<file path="src/rtl/noobs_cpu_core.sv">
// noobs_cpu_core: 8-bit multicycle CPU, one instruction byte per FETCH/CAPTURE pair, 4x8-bit registers.
// Optional simulation checks are compiled in with NOOBS_CPU_ASSERT_EN.
module noobs_cpu_core #(
  parameter logic [11:0] PC_RESET = 12'h000
) (
  input  logic        clk,
  input  logic        reset_,
  input  logic [7:0]  i_data,
  output logic [11:0] i_addr,
  input  logic [7:0]  m_rd_data,
  output logic [7:0]  m_wr_data,
  output logic [11:0] m_addr,
  output logic        m_rd,
  output logic        m_wr,
  output logic        m_en,
  output logic        halted
);

  typedef enum logic [2:0] {S_FETCH, S_CAPTURE, S_MRD, S_MCAP, S_MWR, S_HALT} state_t;

  state_t          state_r;
  logic [11:0]     pc_r;
  logic [11:0]     m_addr_r;
  logic [7:0]      op_r;
  logic [3:0]      b2_r;
  logic [7:0]      m_wr_data_r;
  logic [1:0]      idx_r;
  logic [3:0][7:0] regs_r;
  logic            z_r;
  logic            c_r;
  logic            halted_r;
  logic            m_rd_r;
  logic            m_wr_r;
  logic            m_en_r;

  logic [7:0]  cur_op_s;
  logic [3:0]  op_s;
  logic [1:0]  rd_idx_s;
  logic [1:0]  rs_idx_s;
  logic [7:0]  rd_val_s;
  logic [7:0]  rs_val_s;
  logic [8:0]  sum_s;
  logic [7:0]  alu_res_s;
  logic        alu_c_s;
  logic        alu_wr_s;
  logic        flags_wr_s;
  logic        last_s;
  logic [11:0] a12_s;

  function automatic logic [1:0] op_len(input logic [3:0] op);
    case (op)
      4'h7:                         op_len = 2'd2;
      4'h8, 4'h9, 4'hA, 4'hB, 4'hC: op_len = 2'd3;
      default:                      op_len = 2'd1;
    endcase
  endfunction

  // The opcode byte is still on i_data while its own CAPTURE cycle runs
  assign cur_op_s = (idx_r == 2'd0) ? i_data : op_r;
  assign op_s     = cur_op_s[7:4];
  assign rd_idx_s = cur_op_s[3:2];
  assign rs_idx_s = cur_op_s[1:0];
  assign rd_val_s = regs_r[rd_idx_s];
  assign rs_val_s = regs_r[rs_idx_s];
  assign last_s   = (idx_r == (op_len(op_s) - 2'd1));
  assign a12_s    = {b2_r, i_data};

  // ALU result, carry/borrow and write-enable decode for the instruction being completed
  always_comb begin
    sum_s      = 9'h000;
    alu_res_s  = 8'h00;
    alu_c_s    = c_r;
    alu_wr_s   = 1'b0;
    flags_wr_s = 1'b0;
    case (op_s)
      4'h1: begin alu_res_s = rs_val_s; alu_wr_s = 1'b1; end
      4'h2: begin
        sum_s = {1'b0, rd_val_s} + {1'b0, rs_val_s};
        alu_res_s = sum_s[7:0]; alu_c_s = sum_s[8]; alu_wr_s = 1'b1; flags_wr_s = 1'b1;
      end
      4'h3, 4'hD: begin
        sum_s = {1'b0, rd_val_s} - {1'b0, rs_val_s};
        alu_res_s = sum_s[7:0]; alu_c_s = sum_s[8]; flags_wr_s = 1'b1;
        alu_wr_s = (op_s == 4'h3) ? 1'b1 : 1'b0;
      end
      4'h4: begin alu_res_s = rd_val_s & rs_val_s; alu_c_s = 1'b0; alu_wr_s = 1'b1; flags_wr_s = 1'b1; end
      4'h5: begin alu_res_s = rd_val_s | rs_val_s; alu_c_s = 1'b0; alu_wr_s = 1'b1; flags_wr_s = 1'b1; end
      4'h6: begin alu_res_s = rd_val_s ^ rs_val_s; alu_c_s = 1'b0; alu_wr_s = 1'b1; flags_wr_s = 1'b1; end
      4'h7: begin alu_res_s = i_data; alu_wr_s = 1'b1; end
      default: begin alu_res_s = 8'h00; alu_wr_s = 1'b0; end
    endcase
  end

  // Main sequencer: fetch/capture bytes, execute, drive the registered data-memory strobes
  always_ff @(posedge clk or negedge reset_) begin
    if (!reset_) begin
      state_r     <= S_FETCH;
      pc_r        <= PC_RESET;
      op_r        <= 8'h00;
      b2_r        <= 4'h0;
      idx_r       <= 2'd0;
      regs_r      <= '0;
      z_r         <= 1'b0;
      c_r         <= 1'b0;
      halted_r    <= 1'b0;
      m_addr_r    <= 12'h000;
      m_wr_data_r <= 8'h00;
      m_rd_r      <= 1'b0;
      m_wr_r      <= 1'b0;
      m_en_r      <= 1'b0;
    end else begin
      case (state_r)
        S_FETCH: state_r <= S_CAPTURE;
        S_CAPTURE: begin
          pc_r    <= pc_r + 12'd1;
          state_r <= S_FETCH;
          if (idx_r == 2'd0) op_r <= i_data;
          if (idx_r == 2'd1) b2_r <= i_data[3:0];
          if (!last_s) begin
            idx_r <= idx_r + 2'd1;
          end else begin
            idx_r <= 2'd0;
            if (alu_wr_s) regs_r[rd_idx_s] <= alu_res_s;
            if (flags_wr_s) begin
              z_r <= (alu_res_s == 8'h00);
              c_r <= alu_c_s;
            end
            case (op_s)
              4'h8: begin m_addr_r <= a12_s; m_rd_r <= 1'b1; m_en_r <= 1'b1; state_r <= S_MRD; end
              4'h9: begin
                m_addr_r <= a12_s; m_wr_data_r <= rd_val_s;
                m_wr_r <= 1'b1; m_en_r <= 1'b1; state_r <= S_MWR;
              end
              4'hA: pc_r <= a12_s;
              4'hB: if (z_r) pc_r <= a12_s;
              4'hC: if (c_r) pc_r <= a12_s;
              4'hF: begin halted_r <= 1'b1; state_r <= S_HALT; end
              default: state_r <= S_FETCH;
            endcase
          end
        end
        S_MRD: begin m_rd_r <= 1'b0; m_en_r <= 1'b0; state_r <= S_MCAP; end
        S_MCAP: begin regs_r[op_r[3:2]] <= m_rd_data; state_r <= S_FETCH; end
        S_MWR: begin m_wr_r <= 1'b0; m_en_r <= 1'b0; state_r <= S_FETCH; end
        S_HALT: state_r <= S_HALT;
        default: state_r <= S_FETCH;
      endcase
    end
  end

  assign i_addr    = pc_r;
  assign m_addr    = m_addr_r;
  assign m_wr_data = m_wr_data_r;
  assign m_rd      = m_rd_r;
  assign m_wr      = m_wr_r;
  assign m_en      = m_en_r;
  assign halted    = halted_r;

`ifdef NOOBS_CPU_ASSERT_EN
  // Simulation-only sanity checks on the instruction stream and data bus
  always_ff @(posedge clk) begin
    if (reset_) begin
      if (m_rd_r && m_wr_r) $error("noobs_cpu_core: m_rd and m_wr both high");
      if ((state_r == S_CAPTURE) && $isunknown(i_data)) $error("noobs_cpu_core: X on i_data in CAPTURE");
      if ((state_r == S_CAPTURE) && (idx_r == 2'd0) && (i_data[7:4] == 4'hE))
        $error("noobs_cpu_core: reserved opcode E at %h", pc_r);
    end
  end
`endif

endmodule

</file>
<file path="config.mk">
export PLATFORM = ihp-sg13g2
export DESIGN_NAME = noobs_cpu_core
export DESIGN_NICKNAME = d
export VERILOG_FILES = /design/src/rtl/noobs_cpu_core.sv
export SDC_FILE = /design/constraint.sdc
export NUM_CORES = 1
export LEC_CHECK = 0
export ABC_AREA = 1
export BUFFER_PORTS_ARGS = -buffer_cell sg13g2_buf_2
export CAP_MARGIN = 15
export CORE_ASPECT_RATIO = 0.8
export CORE_MARGIN = 24
export CORE_UTILIZATION = 55
export DETAILED_ROUTE_END_ITERATION = 7
export PLACE_DENSITY = 0.76
export SLEW_MARGIN = 30
export SYNTH_ARGS = -nofsm -noshare
export SYNTH_HDL_FRONTEND = slang
export SYNTH_SLANG_ARGS = --single-unit
</file>
<file path="constraint.sdc">
create_clock -name clk -period 5.9 [get_ports clk]
set_input_delay 0.295 -clock clk [delete_from_list [all_inputs] [get_ports clk]]
set_output_delay 0.295 -clock clk [all_outputs]
set_load 0.05 [all_outputs]
</file>
==> impl_metrics.ini, run 1 <==
[floorplan]
start_util = 0.5708
pin_count = 54
tap_cells = 0
core-area_sq_um = 17770
dieWidth_microns = 199.9
die_area_sq_um = 33870
fp.dieH_microns = 169.5
rows = 31

[sta]
worst_slack_ns = 3.115
max_freq_mhz = 359.0
fin_tns_setup_ns = 0
slew_headroom = 0.7749
finalHoldViolations = 0
drv_slew = 0
period_minus_slack_ns = 2.785
worst_pin_slew_ns = 0.5643
rsz0062_at_grt = no
setup_viol = 0
fin_crit_sh = 0.4721
drv_fanout = 1
finClkSkew_ns = 0.004508

[final_layout]
diodes = 0
fillerInstances = 945
nets = 908
syn2layout_area_growth_pct = 13.73
final_area_sq_um = 11540
drive_above_1_share = 0.1159

[detailed_routing]
wl_per_cell_microns = 26.40
drt-initial-drc-count = 444
drt_pass1_iterations = 5
wl_microns = 23680
via_per_inst = 6.614
ant_nets = 0
vias = 5933
drc = 0

[synthesis]
yosys_warnings = 1
netlist_area_sq_um = 10150
syn_inst = 795
ys_types = 31
synth_largest_area_cell = dfrbpq_1
syn_nets = 813
syn_avg_cell_area_sq_um = 12.76
netlist.area_leader.share = 0.4201
ys_seq_area_frac = 0.4201
synth_seq_cells = 87
synth.area.top_cells = dfrbpq_1 42%, nand2_1 13%, o21ai_1 8.6%, a21oi_1 5.9%, inv_1 5.6%

[cts]
post-cts-setup-buffer-count = 0
clk_pin_slew_worst_paths_ns = 0.03
hold_buffers = 0
htree_levels = 4
cts_buffer_depth = 2
cts_buffers = 17
tritoncts = built
root_buffer = buf_8
clk_latency_ns = 0.30
numClockSinks = 87
cts_resized = 0

[worst_setup_path]
crit_path_start_kind = flip-flop
critPathRequiredTime_ns = 6.06
crit_arrival_ns = 2.95
rr_worst_depth = 20
endpoint_kind = flip-flop
critical_path.cell_chain = nor2_2, buf_1, o21ai_1, nor2_2, nand2_1, o21ai_1, nor2_2, xnor2_1, nand2_2, nand2_1, nand2_2, nand2_2, nand2_2, nand2_1, nand2_2, nand3_1, nand3_1, nor3_1, nand2b_1, o21ai_1
r2r-start = idx_r[1]
path_common_cell = nand2_2
timing.reg2reg.setup_slack_ns = 3.11
cp_slowest_cell = o21ai_1
r2r_end = z_r
worst-setup-path-type = reg -> reg
cp_max_fo = 8
slowest_delay_ns = 0.32

[global_routing]
grt.total_usage = 0.09513
gr-total-overflow = 0
grt_pass1_wl_microns = 37520
grt_pass1_vias = 5747
grt_max_degree = 17
antenna_found_initial = 0

[placed_design]
placed_area_sq_um = 10740
dp_slack_ns = 3.222
gp_congestion = 0.4984
dp_hpwl_microns = 18860
portBuffers = 53

[status]
status = complete, but fails checks
violations = max-fanout violations

[pwr]
p_seq_frac = 0.339
finalPower_mw = 3.654
ir_worst_vdd_v = 0.01890
clock_power_share = 0.163
net-switching-power_mw = 1.579
intPower_mw = 2.075
power.density_nw_per_um2 = 316.7
p_leak_nw = 452.6
share_comb_of_total_power = 0.498
switching_share = 0.4321

[flow_run]
cap_violations = 0

[min_path]
hp-class = in -> async
==> critical path: cells and delay by family, from the launching register on <==
family | cells | cell delay, ns
buffers and inverters | 1 | 0.14
AOI/OAI and AO/OA | 3 | 0.47
and+or+nand+nor | 15 | 1.50
xor gates and xnor gates | 1 | 0.30
DFF | 1 | 0.22
==> cell usage after synthesis (all sizes together) <==
cell and number:
nand2 203, a22oi 47, nor4 1, xnor2 10
a21o 3, a21oi 66, xor2 1, nor2b 5
nor2 58, nor3 10, or2 1, nand4 2
and3 3, a221oi 5, inv 108, and2 6
o21ai 96, dfrbpq 87, nand2b 9, nand3b 1
nand3 42, buf 31
==> per-stage QoR <==
step	hold WS, ns	util	cells
after floorplan	0.2679	-	795
after global placement	0.2761	0.6043	871
after detailed placement	0.2802	0.6043	871
after CTS	0.1939	0.6492	897
after global routing	0.1792	0.6492	897
final	0.2055	0.6492	897
==> area by class of cell <==
cell class / count / area, sq um / area share
clock buffer: 17 / 749.3 / 0.06494
sequential: 87 / 4262 / 0.3693
multi-input combinational: 569 / 5010 / 0.4341
timing repair buffer: 107 / 872.7 / 0.07563
clock inverter: 9 / 48.99 / 0.004245
inverter: 108 / 596.9 / 0.05173
==> power by group through the flow <==
stage               Combinational (mW)  Sequential [mW]  Clock (mW)
finish                            1.82             1.24       0.597
global route                      1.99             1.26       0.629
CTS                               1.78             1.24       0.606
detailed placement                1.76             1.24           0
global placement                  1.70             1.24           0
floorplan                         1.17             1.38           0
==> worst max-delay path by stage <==
stage | start | to
final | idx_r[1] | z_r
after floorplan | idx_r[1] | regs_r[31]
after detailed placement | idx_r[1] | regs_r[31]
after global placement | i_data[1] | z_r
after CTS | idx_r[1] | regs_r[31]
after global routing | idx_r[1] | regs_r[23]
==> cell families after synthesis <==
logic type,Yosys count,synth area share
xor+xnor,11,0.01574
buf+inv,139,0.08621
flops,87,0.4201
simple gates,341,0.2719
compound gates,217,0.2060
==> layout by cell type, fill, tap and decap left out <==
master,n
nand2_1,183
inv_1,114
o21ai_1,96
dfrbpq_1,87
a21oi_1,66
buf_1,54
buf_2,53
nor2_1,49
a22oi_1,47
nand3_1,42
nand2_2,20
buf_16,16
xnor2_1,10
nor2_2,9
nor3_1,9
nand2b_1,8
and2_1,6
nor2b_1,5
a221oi_1,5
a21o_1,3
and3_1,3
inv_2,2
nand4_1,2
nor4_1,1
inv_4,1
nor3_2,1
nand2b_2,1
nand3b_1,1
or2_1,1
xor2_1,1
buf_8,1
==> layer usage <==
layer	track usage	wire length (microns)
Metal3	0.1621	11060
Metal5	0	75
Metal2	0.2240	10950
Metal4	0.0007853	1602
==> flip-flops by register name, indices dropped and copies added, names as in the netlist <==
signal     flops
idx_r          2
i_addr        12
op_r           8
z_r            1
regs_r        32
c_r            1
state_r        3
b2_r           4
m_wr_data      8
m_wr           1
m_rd           1
m_addr        12
halted         1
m_en           1
No activity file was read; power rests on OpenSTA's default activity.
==> inputs of run 2 (changes only) <==
--- a/config.mk
+++ b/config.mk
@@ -12,7 +12,7 @@
 export CORE_MARGIN = 24
 export CORE_UTILIZATION = 55
 export DETAILED_ROUTE_END_ITERATION = 7
-export PLACE_DENSITY = 0.76
+export PLACE_DENSITY = 0.79
 export SLEW_MARGIN = 30
 export SYNTH_ARGS = -nofsm -noshare
 export SYNTH_HDL_FRONTEND = slang
==> constraint.sdc (replaced) <==
create_clock -name clk -period 2.35 [get_ports clk]
set_input_delay 0.1175 -clock clk [delete_from_list [all_inputs] [get_ports clk]]
set_output_delay 0.1175 -clock clk [all_outputs]
set_load 0.05 [all_outputs]
==> run 2 against run 1 <==
- the run still ends with max-fanout violations unresolved
- critical path depth is 5 higher
- cell area grew 7.7%
- hold slack got worse by 0.15 ns
- core utilization rose by 5.0 points
- register-to-register slack worse by 3.1 ns
- critical endpoint is now regs_r[31]
==> impl_metrics.ini, run 2 (synthesis gave the netlist of run 1 again) <==
[cts]
numClockSinks = 87
htree_levels = 4
cts_buffer_depth = 2
clk_latency_ns = 0.30
hold_buffers = 0
tritoncts = built
clk_pin_slew_worst_paths_ns = 0.03
cts_buffers = 17
root_buffer = buf_8

[worst_setup_path]
worst-setup-path-type = reg -> reg
critPathLaunch = idx_r[1]
crit_arrival_ns = 2.47
crit_path_start_kind = flip-flop
critPathRequiredTime_ns = 2.53
cp_max_fo = 8
endpoint_kind = flip-flop
r2r-start = idx_r[1]

[final_layout]
multi_input_area_sq_um = 5162
diodes = 0
fin_util = 0.6994
mostFrequentLayoutCells = 155 x nand2_1, 107 x inv_1, 107 x buf_1
final_area_sq_um = 12430
syn2layout_area_growth_pct = 22.51
drive_above_1_share = 0.1799
largest_reg_flops = 32
fillerInstances = 826
nets = 984
final_common_cell = nand2_1
regArea_sq_um = 4266
top_register = regs_r

[sta]
drv_fanout = 1
max_freq_mhz = 435.8
slew_headroom = 0.8388
finalHoldViolations = 0
worst_pin_slew_ns = 0.4042
fin_crit_sh = 0.9764
period_minus_slack_ns = 2.295
finClkSkew_ns = 0.004649
setup_viol = 0
drv_slew = 0
rsz0062_at_grt = yes
worst_slack_ns = 0.05543

[detailed_routing]
drt_pass1_iterations = 4
ant_nets = 0
vias = 6295
via_per_inst = 6.470
wl_per_cell_microns = 25.53
drt-initial-drc-count = 587
drc = 0
wl_microns = 24840

[floorplan]
die_area_sq_um = 33870
core-area_sq_um = 17770
pin_count = 54
rows = 31
dieWidth_microns = 199.9
fp.dieH_microns = 169.5
start_util = 0.5708
tap_cells = 0

[placed_design]
dp_slack_ns = -0.08736
dp_hpwl_microns = 18850
gp_congestion = 0.4940
portBuffers = 53
placed_area_sq_um = 10980

[global_routing]
grt_pass1_wl_microns = 37660
grt.total_usage = 0.09484
gr-total-overflow = 0
antenna_found_initial = 0
grt_pass1_vias = 5919
grt_max_degree = 17

[status]
status = complete, but fails checks
violations = max-fanout violations

[flow_run]
cap_violations = 0

[min_path]
hp-class = in -> reg
hp-start = m_rd_data[7]
==> run 2: worst paths after layout <==
path | end | slack, ns | depth (start not counted)
max | regs_r[31] | 0.06 | 25
min | regs_r[15] | 0.06 | 3
min reg2reg | m_wr_data[6] | 0.28 | 2
max reg2reg | regs_r[31] | 0.06 | 25
min in group asynchronous | op_r[1] | 0.08 | 1
max in group asynchronous | m_addr[5] | 1.54 | 4
==> run 2: per-layer routing <==
metal	global-route usage	up-vias	wire, microns
Metal1	-	3050	-
Metal2	0.2182	2860	11320
Metal3	0.1614	376	11360
Metal4	0.006152	9	2088
Metal5	0	-	69
==> run 2: worst max-delay path: stages, from the launching register on <==
cell,delay [ns]
dfrbpq_2,0.21
nor2_2,0.17
buf_8,0.13
nand2_1,0.06
nand2_2,0.09
buf_1,0.10
nand2_1,0.06
nand3_1,0.07
and2_2,0.13
xnor2_1,0.15
nand2_2,0.11
nand2_2,0.05
nand2_2,0.06
nand2_2,0.04
nand2_2,0.07
nand2_2,0.04
nand2_2,0.06
nand2_1,0.05
nand2_2,0.06
nand2_1,0.05
nand2_1,0.07
nand3_1,0.05
nand3_1,0.10
buf_4,0.12
nand2_2,0.04
a21oi_2,0.06
==> run 2: stage by stage <==
stage / hold WS [ns] / setup TNS, ns / instances
2_1_floorplan: 0.2145 / 0 / 795
3_3_place_gp: 0.2771 / 0 / 895
3_5_place_dp: 0.2810 / -0.3898 / 895
4_1_cts: 0.03082 / 0 / 923
5_1_grt: 0.02362 / -0.8283 / 973
6_report: 0.05824 / 0 / 973
==> run 2: final cells by class <==
| cell class | instances | share of cell area |
|---|---|---|
| clock buffer | 17 | 0.06028 |
| sequential | 87 | 0.3432 |
| inverter | 108 | 0.04904 |
| clock inverter | 9 | 0.003941 |
| timing repair buffer | 183 | 0.1283 |
| multi-input combinational | 569 | 0.4153 |
==> run 2: timing repair <==
| item | CTS | global route |
|---|---|---|
| gates resized for setup | 5 | 61 |
| endpoints found under the setup margin | 8 | 45 |
| pin swaps | 0 | 33 |
| gates cloned | 0 | 0 |
| setup buffers | 2 | 51 |
Power of run 2 is not shown: default switching activity piles up to over one toggle a cycle in this logic, so the estimate is an artifact.
==> inputs of run 3 (changes only) <==
--- a/config.mk
+++ b/config.mk
@@ -11,7 +11,9 @@
 export CORE_ASPECT_RATIO = 0.8
 export CORE_MARGIN = 24
 export CORE_UTILIZATION = 55
+export CTS_CLUSTER_SIZE = 8
 export DETAILED_ROUTE_END_ITERATION = 7
+export GPL_TIMING_DRIVEN = 0
 export PLACE_DENSITY = 0.79
 export SLEW_MARGIN = 30
 export SYNTH_ARGS = -nofsm -noshare
==> run 3 against run 2 <==
- the run ends with max-fanout violations, negative setup slack unresolved
- non-clock buffer count fell by 2
- sequential share of layout area decreased by 0.36 points
- critical path depth fell by 2
- critical path type unchanged
- maximum frequency decreased by 7.3%
- critical endpoint is now regs_r[6]
==> impl_metrics.ini, run 3 (synthesis gave the netlist of run 1 again) <==
[status]
status = complete, but fails checks
violations = max-fanout violations, negative setup slack

[final_layout]
drive_above_1_share = 0.1977
syn2layout_area_growth_pct = 23.80
largest_reg_flops = 32
nets = 982
final_area_sq_um = 12560
regArea_sq_um = 4266
final_common_cell = nand2_1
mostFrequentLayoutCells = 166 x nand2_1, 102 x inv_1, 96 x o21ai_1
multi_input_area_sq_um = 5129
finalNonFillerCells = 971
fillerInstances = 837
diodes = 0
top_register = regs_r

[detailed_routing]
ant_nets = 0
drt_pass1_iterations = 5
vias = 6474
wl_per_cell_microns = 28.03
via_per_inst = 6.667
drc = 0
drt-initial-drc-count = 646
wl_microns = 27220

[sta]
hold_ws_ns = 0.05828
max_freq_mhz = 403.9
rsz0062_at_grt = yes
slew_headroom = 0.8396
fin_crit_sh = 1.054
finClkSkew_ns = 0.002644
finalHoldViolations = 0
drv_fanout = 1
worst_slack_ns = -0.1261
setup_viol = 10
period_minus_slack_ns = 2.476
drv_slew = 0
worst_pin_slew_ns = 0.4022

[flow_run]
cap_violations = 0

[cts]
tritoncts = built
root_buffer = buf_8
clk_pin_slew_worst_paths_ns = 0.03
cts_buffer_depth = 2
cts_buffers = 17
numClockSinks = 87
clk_latency_ns = 0.30
htree_levels = 4

[global_routing]
grt_pass1_wl_microns = 40450
gr-total-overflow = 0
grt_pass1_vias = 6015
antenna_found_initial = 0
grt.total_usage = 0.1048
grt_max_degree = 17

[pwr]
power.density_nw_per_um2 = 805.9
p_leak_nw = 416.6
clock_power_share = 0.149
switching_share = 0.4288
p_seq_frac = 0.306
share_comb_of_total_power = 0.544
intPower_mw = 5.783
net-switching-power_mw = 4.340
ir_worst_vdd_v = 0.01471
finalPower_mw = 10.12

[placed_design]
placed_area_sq_um = 10950
gp_congestion = 0.5125
post-place-cells = 893
dp_hpwl_microns = 20400
portBuffers = 53

[worst_setup_path]
endpoint_kind = flip-flop
critPathRequiredTime_ns = 2.52
crit_arrival_ns = 2.65
worst-setup-path-type = reg -> reg
cp_max_fo = 6
r2r-start = idx_r[1]
critPathLaunch = idx_r[1]
crit_path_start_kind = flip-flop

[min_path]
hp-class = in -> reg
hp-start = m_rd_data[3]

[floorplan]
fp.dieH_microns = 169.5
tap_cells = 0
pin_count = 54
die_area_sq_um = 33870
dieWidth_microns = 199.9
rows = 31
core-area_sq_um = 17770
start_util = 0.5708
==> run 3: metrics by stage <==
stage,utilization,worst slack (ns),setup TNS [ns]
after floorplan,-,0.3009,0
after global placement,0.5979,-0.1286,-0.6909
after detailed placement,0.6163,-0.5458,-21.04
after CTS,0.6857,0.002008,0
after global routing,0.7067,-0.2523,-2.808
final,0.7067,-0.1261,-0.9862
==> run 3: final timing paths <==
path | end | slack, ns | cells past startpoint
max | regs_r[6] | -0.13 | 23
min | regs_r[19] | 0.06 | 3
max reg2reg | regs_r[6] | -0.13 | 23
min reg2reg | m_wr_data[4] | 0.29 | 2
max in group asynchronous | m_addr[6] | 1.44 | 5
min in group asynchronous | regs_r[3] | 0.22 | 2
==> run 3: layout make-up <==
type | count | share of cell area
Clock inverter | 9 | 0.003900
Inverter | 108 | 0.04926
Sequential cell | 87 | 0.3396
Timing Repair Buffer | 151 | 0.1111
Buffer | 30 | 0.02817
Multi-Input combinational cell | 569 | 0.4083
Clock buffer | 17 | 0.05966
==> run 3: timing repair <==
item,in CTS,in global routing
hold buffers,0,0
resized for setup,48,51
endpoints found under the setup margin,67,52
endpoints found under the hold margin,0,0
pin swaps,23,23
setup buffers,35,18
==> run 3: critical path: stages (launching register included) <==
cell	delay (ns)
dfrbpq_2	0.21
nor2_2	0.10
buf_2	0.13
nand2_1	0.06
o21ai_1	0.07
buf_4	0.15
nand2_2	0.09
o21ai_1	0.15
nor2_2	0.08
xnor2_1	0.19
o21ai_1	0.21
nand2_2	0.10
nand2_2	0.05
nand2_2	0.07
nand2_2	0.04
nand2_2	0.07
nand2_2	0.04
nand2_2	0.07
buf_1	0.08
nand3_1	0.04
nand3_1	0.11
buf_2	0.13
nand2_1	0.05
a22oi_1	0.06
==> run 3: layer usage <==
layer	global-route usage	vias to the layer above	routed length, microns
Metal1	-	3043	-
Metal4	0.006283	20	2704
Metal2	0.2412	2915	11900
Metal5	0	-	227
Metal3	0.1785	496	12380
==> run 3: power groups by stage <==
stage / combinational [mW] / sequential, mW / clock, mW
after floorplan: 2.93 / 3.46 / 0
after global placement: 4.30 / 3.09 / 0
after detailed placement: 4.60 / 3.12 / 0
after CTS: 5.02 / 3.09 / 1.52
after global routing: 5.93 / 3.14 / 1.58
final: 5.51 / 3.10 / 1.51
